<file path="src/rtl/fifo_rd_stream.sv">
// Read-side drain engine: pops a registered-read FIFO and re-times its words into a valid/ready stream
// through a 2-entry skid buffer. Optional statistics counters are enabled with `define FIFO_RD_STATS_EN.
module fifo_rd_stream #(
  parameter int DATA_WIDTH = 8,
  parameter int CNT_WIDTH  = 16
) (
  input  logic                  clk,
  input  logic                  rst,
  input  logic                  fifo_empty,
  output logic                  fifo_rd_en,
  input  logic [DATA_WIDTH-1:0] fifo_rdata,
  output logic                  m_valid,
  output logic [DATA_WIDTH-1:0] m_data,
  input  logic                  m_ready,
  input  logic                  flush,
  output logic                  busy
`ifdef FIFO_RD_STATS_EN
  ,
  output logic [CNT_WIDTH-1:0]  pop_count,
  output logic [CNT_WIDTH-1:0]  stall_count
`endif
);

  if (DATA_WIDTH < 1 || CNT_WIDTH < 1) begin : g_param_chk
    $error("fifo_rd_stream: DATA_WIDTH and CNT_WIDTH must be positive");
  end

  typedef enum logic [1:0] {
    OCC_EMPTY = 2'd0,
    OCC_ONE   = 2'd1,
    OCC_TWO   = 2'd2
  } occ_e;

  occ_e                  occ;
  occ_e                  occ_nxt;
  logic                  inflight;
  logic                  pop;
  logic [1:0]            credits;
  logic [DATA_WIDTH-1:0] word_p0;
  logic [DATA_WIDTH-1:0] word_p1;

  // Request stage: a read is allowed only if its word is guaranteed a buffer slot on arrival.
  assign pop        = m_valid && m_ready;
  assign credits    = occ + {1'b0, inflight} - {1'b0, pop};
  assign fifo_rd_en = !fifo_empty && !flush && !rst && (credits < 2'd2);

  always_comb begin
    occ_nxt = occ;
    case (occ)
      OCC_EMPTY: if (inflight) occ_nxt = OCC_ONE;
      OCC_ONE: begin
        if (inflight && !pop)      occ_nxt = OCC_TWO;
        else if (!inflight && pop) occ_nxt = OCC_EMPTY;
      end
      OCC_TWO: if (pop && !inflight) occ_nxt = OCC_ONE;
      default: occ_nxt = OCC_EMPTY;
    endcase
    if (flush) occ_nxt = OCC_EMPTY;
  end

  // Control stage: occupancy, in-flight tracking and the registered stream flags.
  always_ff @(posedge clk) begin
    if (rst) begin
      occ      <= OCC_EMPTY;
      inflight <= 1'b0;
      m_valid  <= 1'b0;
      busy     <= 1'b0;
    end else begin
      occ      <= occ_nxt;
      inflight <= fifo_rd_en;
      m_valid  <= (occ_nxt != OCC_EMPTY);
      busy     <= (occ_nxt != OCC_EMPTY) || fifo_rd_en;
    end
  end

  // Data stage: word_p0 is the head, word_p1 the tail; an arriving word fills the first free slot
  // after any same-cycle pop, so a write into ONE during a pop lands directly in the head.
  always_ff @(posedge clk) begin
    case (occ)
      OCC_EMPTY: if (inflight) word_p0 <= fifo_rdata;
      OCC_ONE: begin
        if (inflight) begin
          if (pop) word_p0 <= fifo_rdata;
          else     word_p1 <= fifo_rdata;
        end
      end
      OCC_TWO: begin
        if (pop) begin
          word_p0 <= word_p1;
          if (inflight) word_p1 <= fifo_rdata;
        end
      end
      default: ;
    endcase
  end

  // The data registers carry no reset; the head is masked so an idle stream always shows zero.
  assign m_data = m_valid ? word_p0 : '0;

`ifdef FIFO_RD_STATS_EN
  function automatic logic [CNT_WIDTH-1:0] sat_inc(input logic [CNT_WIDTH-1:0] v);
    return (&v) ? v : v + CNT_WIDTH'(1);
  endfunction

  always_ff @(posedge clk) begin
    if (rst) begin
      pop_count   <= '0;
      stall_count <= '0;
    end else begin
      if (pop)                pop_count   <= sat_inc(pop_count);
      if (m_valid && !m_ready) stall_count <= sat_inc(stall_count);
    end
  end
`endif

  a_no_overflow: assert property (@(posedge clk) disable iff (rst)
    !(occ == OCC_TWO && inflight && !pop));

endmodule

</file>
<file path="config.mk">
export PLATFORM = ihp-sg13g2
export DESIGN_NAME = fifo_rd_stream
export DESIGN_NICKNAME = d
export VERILOG_FILES = /design/src/rtl/fifo_rd_stream.sv
export SDC_FILE = /design/constraint.sdc
export NUM_CORES = 1
export LEC_CHECK = 0
export ABC_CLOCK_PERIOD_IN_PS = 1400
export BUFFER_PORTS_ARGS = -buffer_cell sg13g2_buf_2
export CAP_MARGIN = 5
export CORE_MARGIN = 25
export CORE_UTILIZATION = 45
export CTS_BUF_LIST = sg13g2_buf_4
export CTS_CLUSTER_DIAMETER = 80
export DETAILED_ROUTE_END_ITERATION = 10
export GPL_TIMING_DRIVEN = 0
export PLACE_DENSITY = 0.8
export SETUP_SLACK_MARGIN = 0.4
export SKIP_CTS_REPAIR_TIMING = 1
export SYNTH_ARGS = -nofsm -noshare
export SYNTH_HDL_FRONTEND = slang
export SYNTH_SLANG_ARGS = --single-unit
</file>
<file path="constraint.sdc">
create_clock -name clk -period 1.4 [get_ports clk]
set_clock_uncertainty 0.1 [all_clocks]
set_input_delay 0.42 -clock clk [delete_from_list [all_inputs] [get_ports clk]]
set_output_delay 0.42 -clock clk [all_outputs]
set_load 0.005 [all_outputs]
</file>
# Yosys cells after proc, flatten, opt, wreduce, memory -nomap -nowiden
# Cells that the tools add are included.
# totals
out_inout_bits	11
mem_count	0
reg_bits	21
mem_bits_ro	0
word_cells	51
mem_bits_rw	0
latch_bits	0
in_bits	13
# op_classes
muxes	16
eq_ne	8
n_div	0
reduce_logical	18
n_lt_le_gt_ge	1
add_sub_neg	2
n_bitwise	0
shift	0
n_mul	0
# op_table
operator	n
8-bit 2-to-1 mux	8
8-bit case mux with 3 select lines	1
8-bit case mux with 2 select lines	1
2-bit inequality test, second input constant	6
2-bit 2-to-1 mux	5
5-bit AND reduction	2
1-bit logical AND	6
2-bit case mux with 3 select lines	1
1-bit logical NOT	5
2-bit nonzero test	2
3-bit nonzero test	1
2-bit by 1-bit adder with 2-bit output	1
2-bit by 1-bit == test with 1-bit output, second input constant	1
2-bit == test, second input constant	1
2-bit logical NOT	1
2-bit < comparator, second input constant	1
2-bit by 1-bit subtractor with 2-bit output	1
1-bit logical OR	1

# Depth between registers and ports, before layout
# Gate-level depths: netlist (run 1).
# depth
ltp_word	8
mapped_depth	5
mapped_depth_nobuf	4

# Least setup slack after synthesis (run 1)
# OpenSTA, ideal clock, no wires.
# synth_path
kind	input to output
from	input port flush
to	output port fifo_rd_en
t_arrival_ns	0.770
setup_slack_ns	0.110
required_ns	0.880
stages	4
cell_sequence	nor3_1 > nand2_1 > a21oi_1 > nand2b_1
# synth_via
elab_chain_len	4
# synth_lines
item	line	text
start: declaration	15	input logic flush,
1-bit logical NOT	45	assign fifo_rd_en = !fifo_empty && !flush && !rst && (credits < 2'd2);
1-bit logical AND (3 in series)	45	
end: declaration	10	output logic fifo_rd_en,
# No other way between the ends.

# Worst setup path after layout (run 1)
# layout_path
from	register m_valid
to	output port fifo_rd_en
# layout_via
elab_chain_len	4
# layout_lines
item	line	text
start: declaration	12	output logic m_valid,
start signal: assignment	71	m_valid <= (occ_nxt != OCC_EMPTY);
1-bit logical AND	43	assign pop = m_valid && m_ready;
2-bit by 1-bit subtractor with 2-bit output	44	assign credits = occ + {1'b0, inflight} - {1'b0, pop};
2-bit < comparator	45	
1-bit logical AND	45	
# No other way between the ends.

==> results of run 1 <==
## cell usage after synthesis, types with 2 or more instances
cell type / count
a21o_1: 2
a21oi_1: 7
and2_1: 8
buf_4: 2
dfrbpq_1: 21
inv_1: 3
mux2_1: 24
nand2_1: 3
nand2b_1: 4
nand3_1: 2
nand4_1: 2
nor2_1: 4
nor3_1: 2
o21ai_1: 3
or2_1: 2
## worst max-delay path: stages, from the launching register on
cell and delay, ps:
dfrbpq_2 210, buf_8 80, buf_16 60, nand4_1 150
a21oi_1 150, nand2b_1 100, buf_2 90
## report_power, final
part / switching [mW] / internal [mW]
Clock: 0.140 / 0.138
Combinational: 0.0419 / 0.0772
Sequential: 0.0231 / 0.903
## registers in the layout, summed over array words and instances (netlist names)
register  flops
word_p0       8
busy          1
word_p1       8
m_valid       1
inflight      1
occ           2
## worst min-delay path by stage
stage	slack (ps)	endpoint	from	cells past startpoint
final	220	word_p0[7]	word_p0[7]	1
after global routing	240	word_p0[7]	word_p0[7]	1
after CTS	220	word_p0[2]	word_p0[2]	1
after detailed placement	210	word_p0[2]	word_p0[2]	1
after global placement	210	word_p0[6]	word_p0[6]	1
after floorplan	200	word_p0[0]	word_p0[0]	1
## kinds of logic (layout without fill, tap and decap cells)
group	count (synthesis)	in the layout	share of synthesized area
multiplexers	24	24	0.222
AND/OR/NAND/NOR	31	31	0.144
XOR/XNOR	1	1	0.00741
flip-flops	21	21	0.525
AO/OA/AOI/OAI	12	12	0.0593
other	1	21	0.00370
buffers and inverters	7	53	0.0389
## layer usage
layer | GRT usage | part of all wire | routed length (µm) | vias to the layer above
Metal4 | 0 | 0.037 | 149 | 2
Metal2 | 0.105 | 0.58 | 2300 | 407
Metal5 | 0 | 0.0028 | 11 | -
Metal1 | - | - | - | 464
Metal3 | 0.0530 | 0.38 | 1520 | 28
## placed cells by master (no fill, tap or decap)
cell type	instances
buf_1	8
inv_1	5
nor2_2	1
nand2_2	1
nor2_1	4
and2_1	8
buf_4	6
buf_16	4
and3_1	1
a21oi_1	6
a21o_1	2
dfrbpq_2	3
nand2_1	3
nand4_1	2
mux2_1	24
nand2b_2	1
tiehi	21
xnor2_1	1
buf_2	23
nor3_1	1
nand2b_1	3
nor3_2	1
o21ai_1	3
nand3_1	2
buf_8	6
a21oi_2	1
nor4_1	1
or2_1	2
dfrbpq_1	18
inv_2	1
## layout make-up
type,count,area share
sequential,21,0.374
multi-input combinational,68,0.313
timing repair buffer,38,0.188
tie,21,0.0552
buffer,4,0.0309
clock buffer,5,0.0263
inverter,3,0.00657
clock inverter,3,0.00591
## stage by stage
| stage | hold WS (ps) | instances |
|---|---|---|
| after floorplan | 198 | 117 |
| after global placement | 207 | 140 |
| after detailed placement | 208 | 142 |
| after CTS | 223 | 150 |
| after global routing | 237 | 163 |
| final | 218 | 163 |
==> flow_summary.json, run 1 <==
{
  "synth_area_um2": 1960,
  "timing.rr.start": "occ[0]",
  "clock_path_buffers": 2,
  "dr.pass1.iters": 4,
  "vias": 901,
  "initialDrtViolationCount": 96,
  "fillerInstances": 199,
  "drcViolationCount": 0,
  "seq_area_frac_synth": 0.525,
  "crit_type": "register to output port",
  "multi_input_comb_area_um2": 865,
  "drt_wl_total_mm": 3.98,
  "drv_fanout": 0,
  "layout_setup_ws_ps": -155,
  "die_h_um": 116,
  "critPathCaptureType": "output port",
  "finalPower_mw": 1.32,
  "worst_slew_pin_slew_ps": 163,
  "cts_tree": "done",
  "syn_inst": 97,
  "grt_overflow": 0,
  "finalMaxSlewViolations": 0,
  "place.port_buffers": 23,
  "synthTopCellsByArea": "dfrbpq_1, mux2_1, and2_1",
  "fin_nets": 175,
  "fin_util": 0.659,
  "ys_types": 23,
  "syn_area_per_cell_um2": 20.2,
  "r2r_slack_ps": 270,
  "finalSetupViolCount": 5,
  "clock.fmax_ghz": 0.643,
  "endpoint": "fifo_rd_en",
  "synth_top_area_share": 0.525,
  "period_minus_slack_ps": 1550,
  "crit_start": "m_valid",
  "grt_pass1_wl_mm": 5.52,
  "crit_path_start_kind": "register",
  "r2r_cells": 6,
  "place_hpwl_mm": 2.64,
  "leakagePower_nw": 112,
  "tap_cells": 0,
  "io_pins": 24,
  "dieArea_um2": 13500,
  "drive_gt1_frac": 0.294,
  "ys_ff_latch": 21,
  "hold_path.class": "register to register",
  "ys.warnings.count": 1,
  "r2r_end": "word_p1[3]",
  "p_per_area_nw_per_um2": 479,
  "fin_crit_sh": 1.11,
  "status": "complete, but fails checks",
  "wire_per_inst_um": 24.4,
  "start_util": 0.467,
  "design_area_um2": 2760,
  "grt_max_degree": 9,
  "slew-limit-headroom": 0.935,
  "failed_checks": "setup timing",
  "drv_cap": 0,
  "clkLatencyLatePin_ps": 190,
  "antenna_found_initial": 0,
  "diodes": 0,
  "rsz0062_at_grt": "true",
  "ant_nets": 0,
  "cts.sinks": 21,
  "area.sequential_um2": 1030,
  "grt_pass1_vias": 848,
  "place_area_um2": 2340,
  "via_per_inst": 5.53,
  "htreeDepth": 2,
  "finalSetupTns_ps": -211,
  "rows": 17,
  "synth_flop_cell": "dfrbpq_1",
  "core_area_um2": 4190,
  "hold_viol": 0,
  "vdd_drop_max_v": 0.00177,
  "grt_use_total": 0.0379,
  "yosys.area.top_type": "dfrbpq_1",
  "cp_max_fo": 4,
  "dp_slack_ps": -100,
  "worstPathArrival_ps": 1030,
  "cts-buffers-inserted": 5,
  "root_buffer": "buf_4",
  "die_w_um": 116,
  "path_clk_slew_ps": 40,
  "critPathRequiredTime_ps": 880,
  "gp_congestion": 0.459,
  "syn2layout_area_growth_pct": 41.0
}
Power figures use the tool's default switching activity.
==> run 2, diff against run 1 <==
BUFFER_PORTS_ARGS = -buffer_cell sg13g2_buf_4   (was -buffer_cell sg13g2_buf_2)
CORE_MARGIN = unset   (was 25)
CORE_UTILIZATION = 49   (was 45)
PLACE_DENSITY = 0.86   (was 0.8)
==> flow_summary.json, run 2 (synthesized netlist as in run 1, its figures left out) <==
{
  "grt_pass1_vias": 846,
  "fin_util": 0.734,
  "critPathCaptureType": "output port",
  "slew-limit-headroom": 0.932,
  "gp_congestion": 0.456,
  "layout_setup_ws_ps": -227,
  "syn2layout_area_growth_pct": 42.5,
  "cts-buffers-inserted": 5,
  "multi_input_comb_area_um2": 855,
  "path_clk_slew_ps": 40,
  "finalPower_mw": 1.34,
  "dieArea_um2": 9650,
  "route.metal3.wl_mm": 1.46,
  "antenna_found_initial": 0,
  "fillerInstances": 152,
  "dr.pass1.iters": 4,
  "grt_max_degree": 9,
  "core_area_um2": 3800,
  "htreeDepth": 2,
  "root_buffer": "buf_4",
  "cp_max_fo": 4,
  "drcViolationCount": 0,
  "vdd_drop_max_v": 0.00390,
  "status": "complete, but fails checks",
  "timing.rr.start": "m_valid",
  "top_regs": "word_p0 (8), word_p1 (8), occ (2)",
  "place_hpwl_mm": 2.71,
  "drive_gt1_frac": 0.283,
  "grt_pass1_wl_mm": 5.43,
  "crit_type": "register to output port",
  "hold_viol": 0,
  "rsz0062_at_grt": "true",
  "metal3_usage": 0.0774,
  "finalMaxSlewViolations": 0,
  "fin_nets": 171,
  "use_metal4": 0.00207,
  "place_inst": 142,
  "dp_slack_ps": -119,
  "crit_start": "m_valid",
  "crit_path_start_kind": "register",
  "area.sequential_um2": 1030,
  "grtUsagemetal2": 0.154,
  "diodes": 0,
  "final_common_cell": "buf_4",
  "final_cell_mix": "buf_4, mux2_1, tiehi",
  "clock_path_buffers": 2,
  "top_usage_layer": "Metal2",
  "hold_depth": 1,
  "initialDrtViolationCount": 77,
  "ant_nets": 0,
  "grt_overflow": 0,
  "hp-start": "word_p0[1]",
  "die_h_um": 98.2,
  "die_w_um": 98.2,
  "tap_cells": 0,
  "drv_cap": 0,
  "worst_slew_pin_slew_ps": 170,
  "p_per_area_nw_per_um2": 479,
  "wire_per_inst_um": 24.7,
  "rows": 16,
  "cts.sinks": 21,
  "cts_tree": "done",
  "finalSetupViolCount": 6,
  "worstPathArrival_ps": 1110,
  "fin_cells": 159,
  "period_minus_slack_ps": 1630,
  "whs_ps": 219,
  "wl_metal2_mm": 2.26,
  "clkLatencyLatePin_ps": 190,
  "hold_path.class": "register to register",
  "critPathRequiredTime_ps": 880,
  "leakagePower_nw": 91.6,
  "clock.fmax_ghz": 0.614,
  "routed-wl-metal4_um": 209,
  "grt_use_total": 0.0557,
  "failed_checks": "setup timing",
  "io_pins": 24,
  "drt_wl_total_mm": 3.94,
  "r2r_cells": 6,
  "via_per_inst": 5.58,
  "drv_fanout": 0,
  "place.port_buffers": 23,
  "start_util": 0.515,
  "fin_crit_sh": 1.16,
  "vias": 888
}
-- run 2: path summary, 6_finish.rpt --
check | to | slack, ps
worst max register to register | word_p1[1] | 170
worst max-delay path | fifo_rd_en | -230
worst min-delay path | word_p0[1] | 220
worst min register to register | word_p0[1] | 220
-- run 2: power by group --
part	switching [mW]	total (mW)	internal (mW)
Sequential	0.0253	0.928	0.903
Clock	0.143	0.281	0.138
Combinational	0.0442	0.128	0.0842
Total	0.213	1.34	1.13
-- run 2: per-layer routing --
layer	up-vias	part of all wire
Metal2	403	0.58
Metal1	458	-
Metal4	0	0.053
Metal3	27	0.37
Metal5	-	0
-- run 2: final cells by class --
cell class                 instances  area share
tie                               21      0.0546
buffer                             4      0.0273
clock inverter                     3     0.00585
inverter                           3     0.00650
timing repair buffer              34       0.203
clock buffer                       5      0.0260
multi-input combinational         68       0.306
sequential                        21       0.370
-- run 2: critical path, cell delays in order, from the launching register on --
cell	delay [ps]
dfrbpq_2	210
buf_8	80
buf_16	60
nand4_1	160
a21oi_1	150
nand2b_1	120
buf_4	110
-- run 2: stage by stage --
step	setup TNS [ps]	area [µm²]
final	-366	2790
after global routing	-720	2790
after CTS	-736	2550
after detailed placement	-119	2460
after global placement	-62.0	2450
after floorplan	0	2110
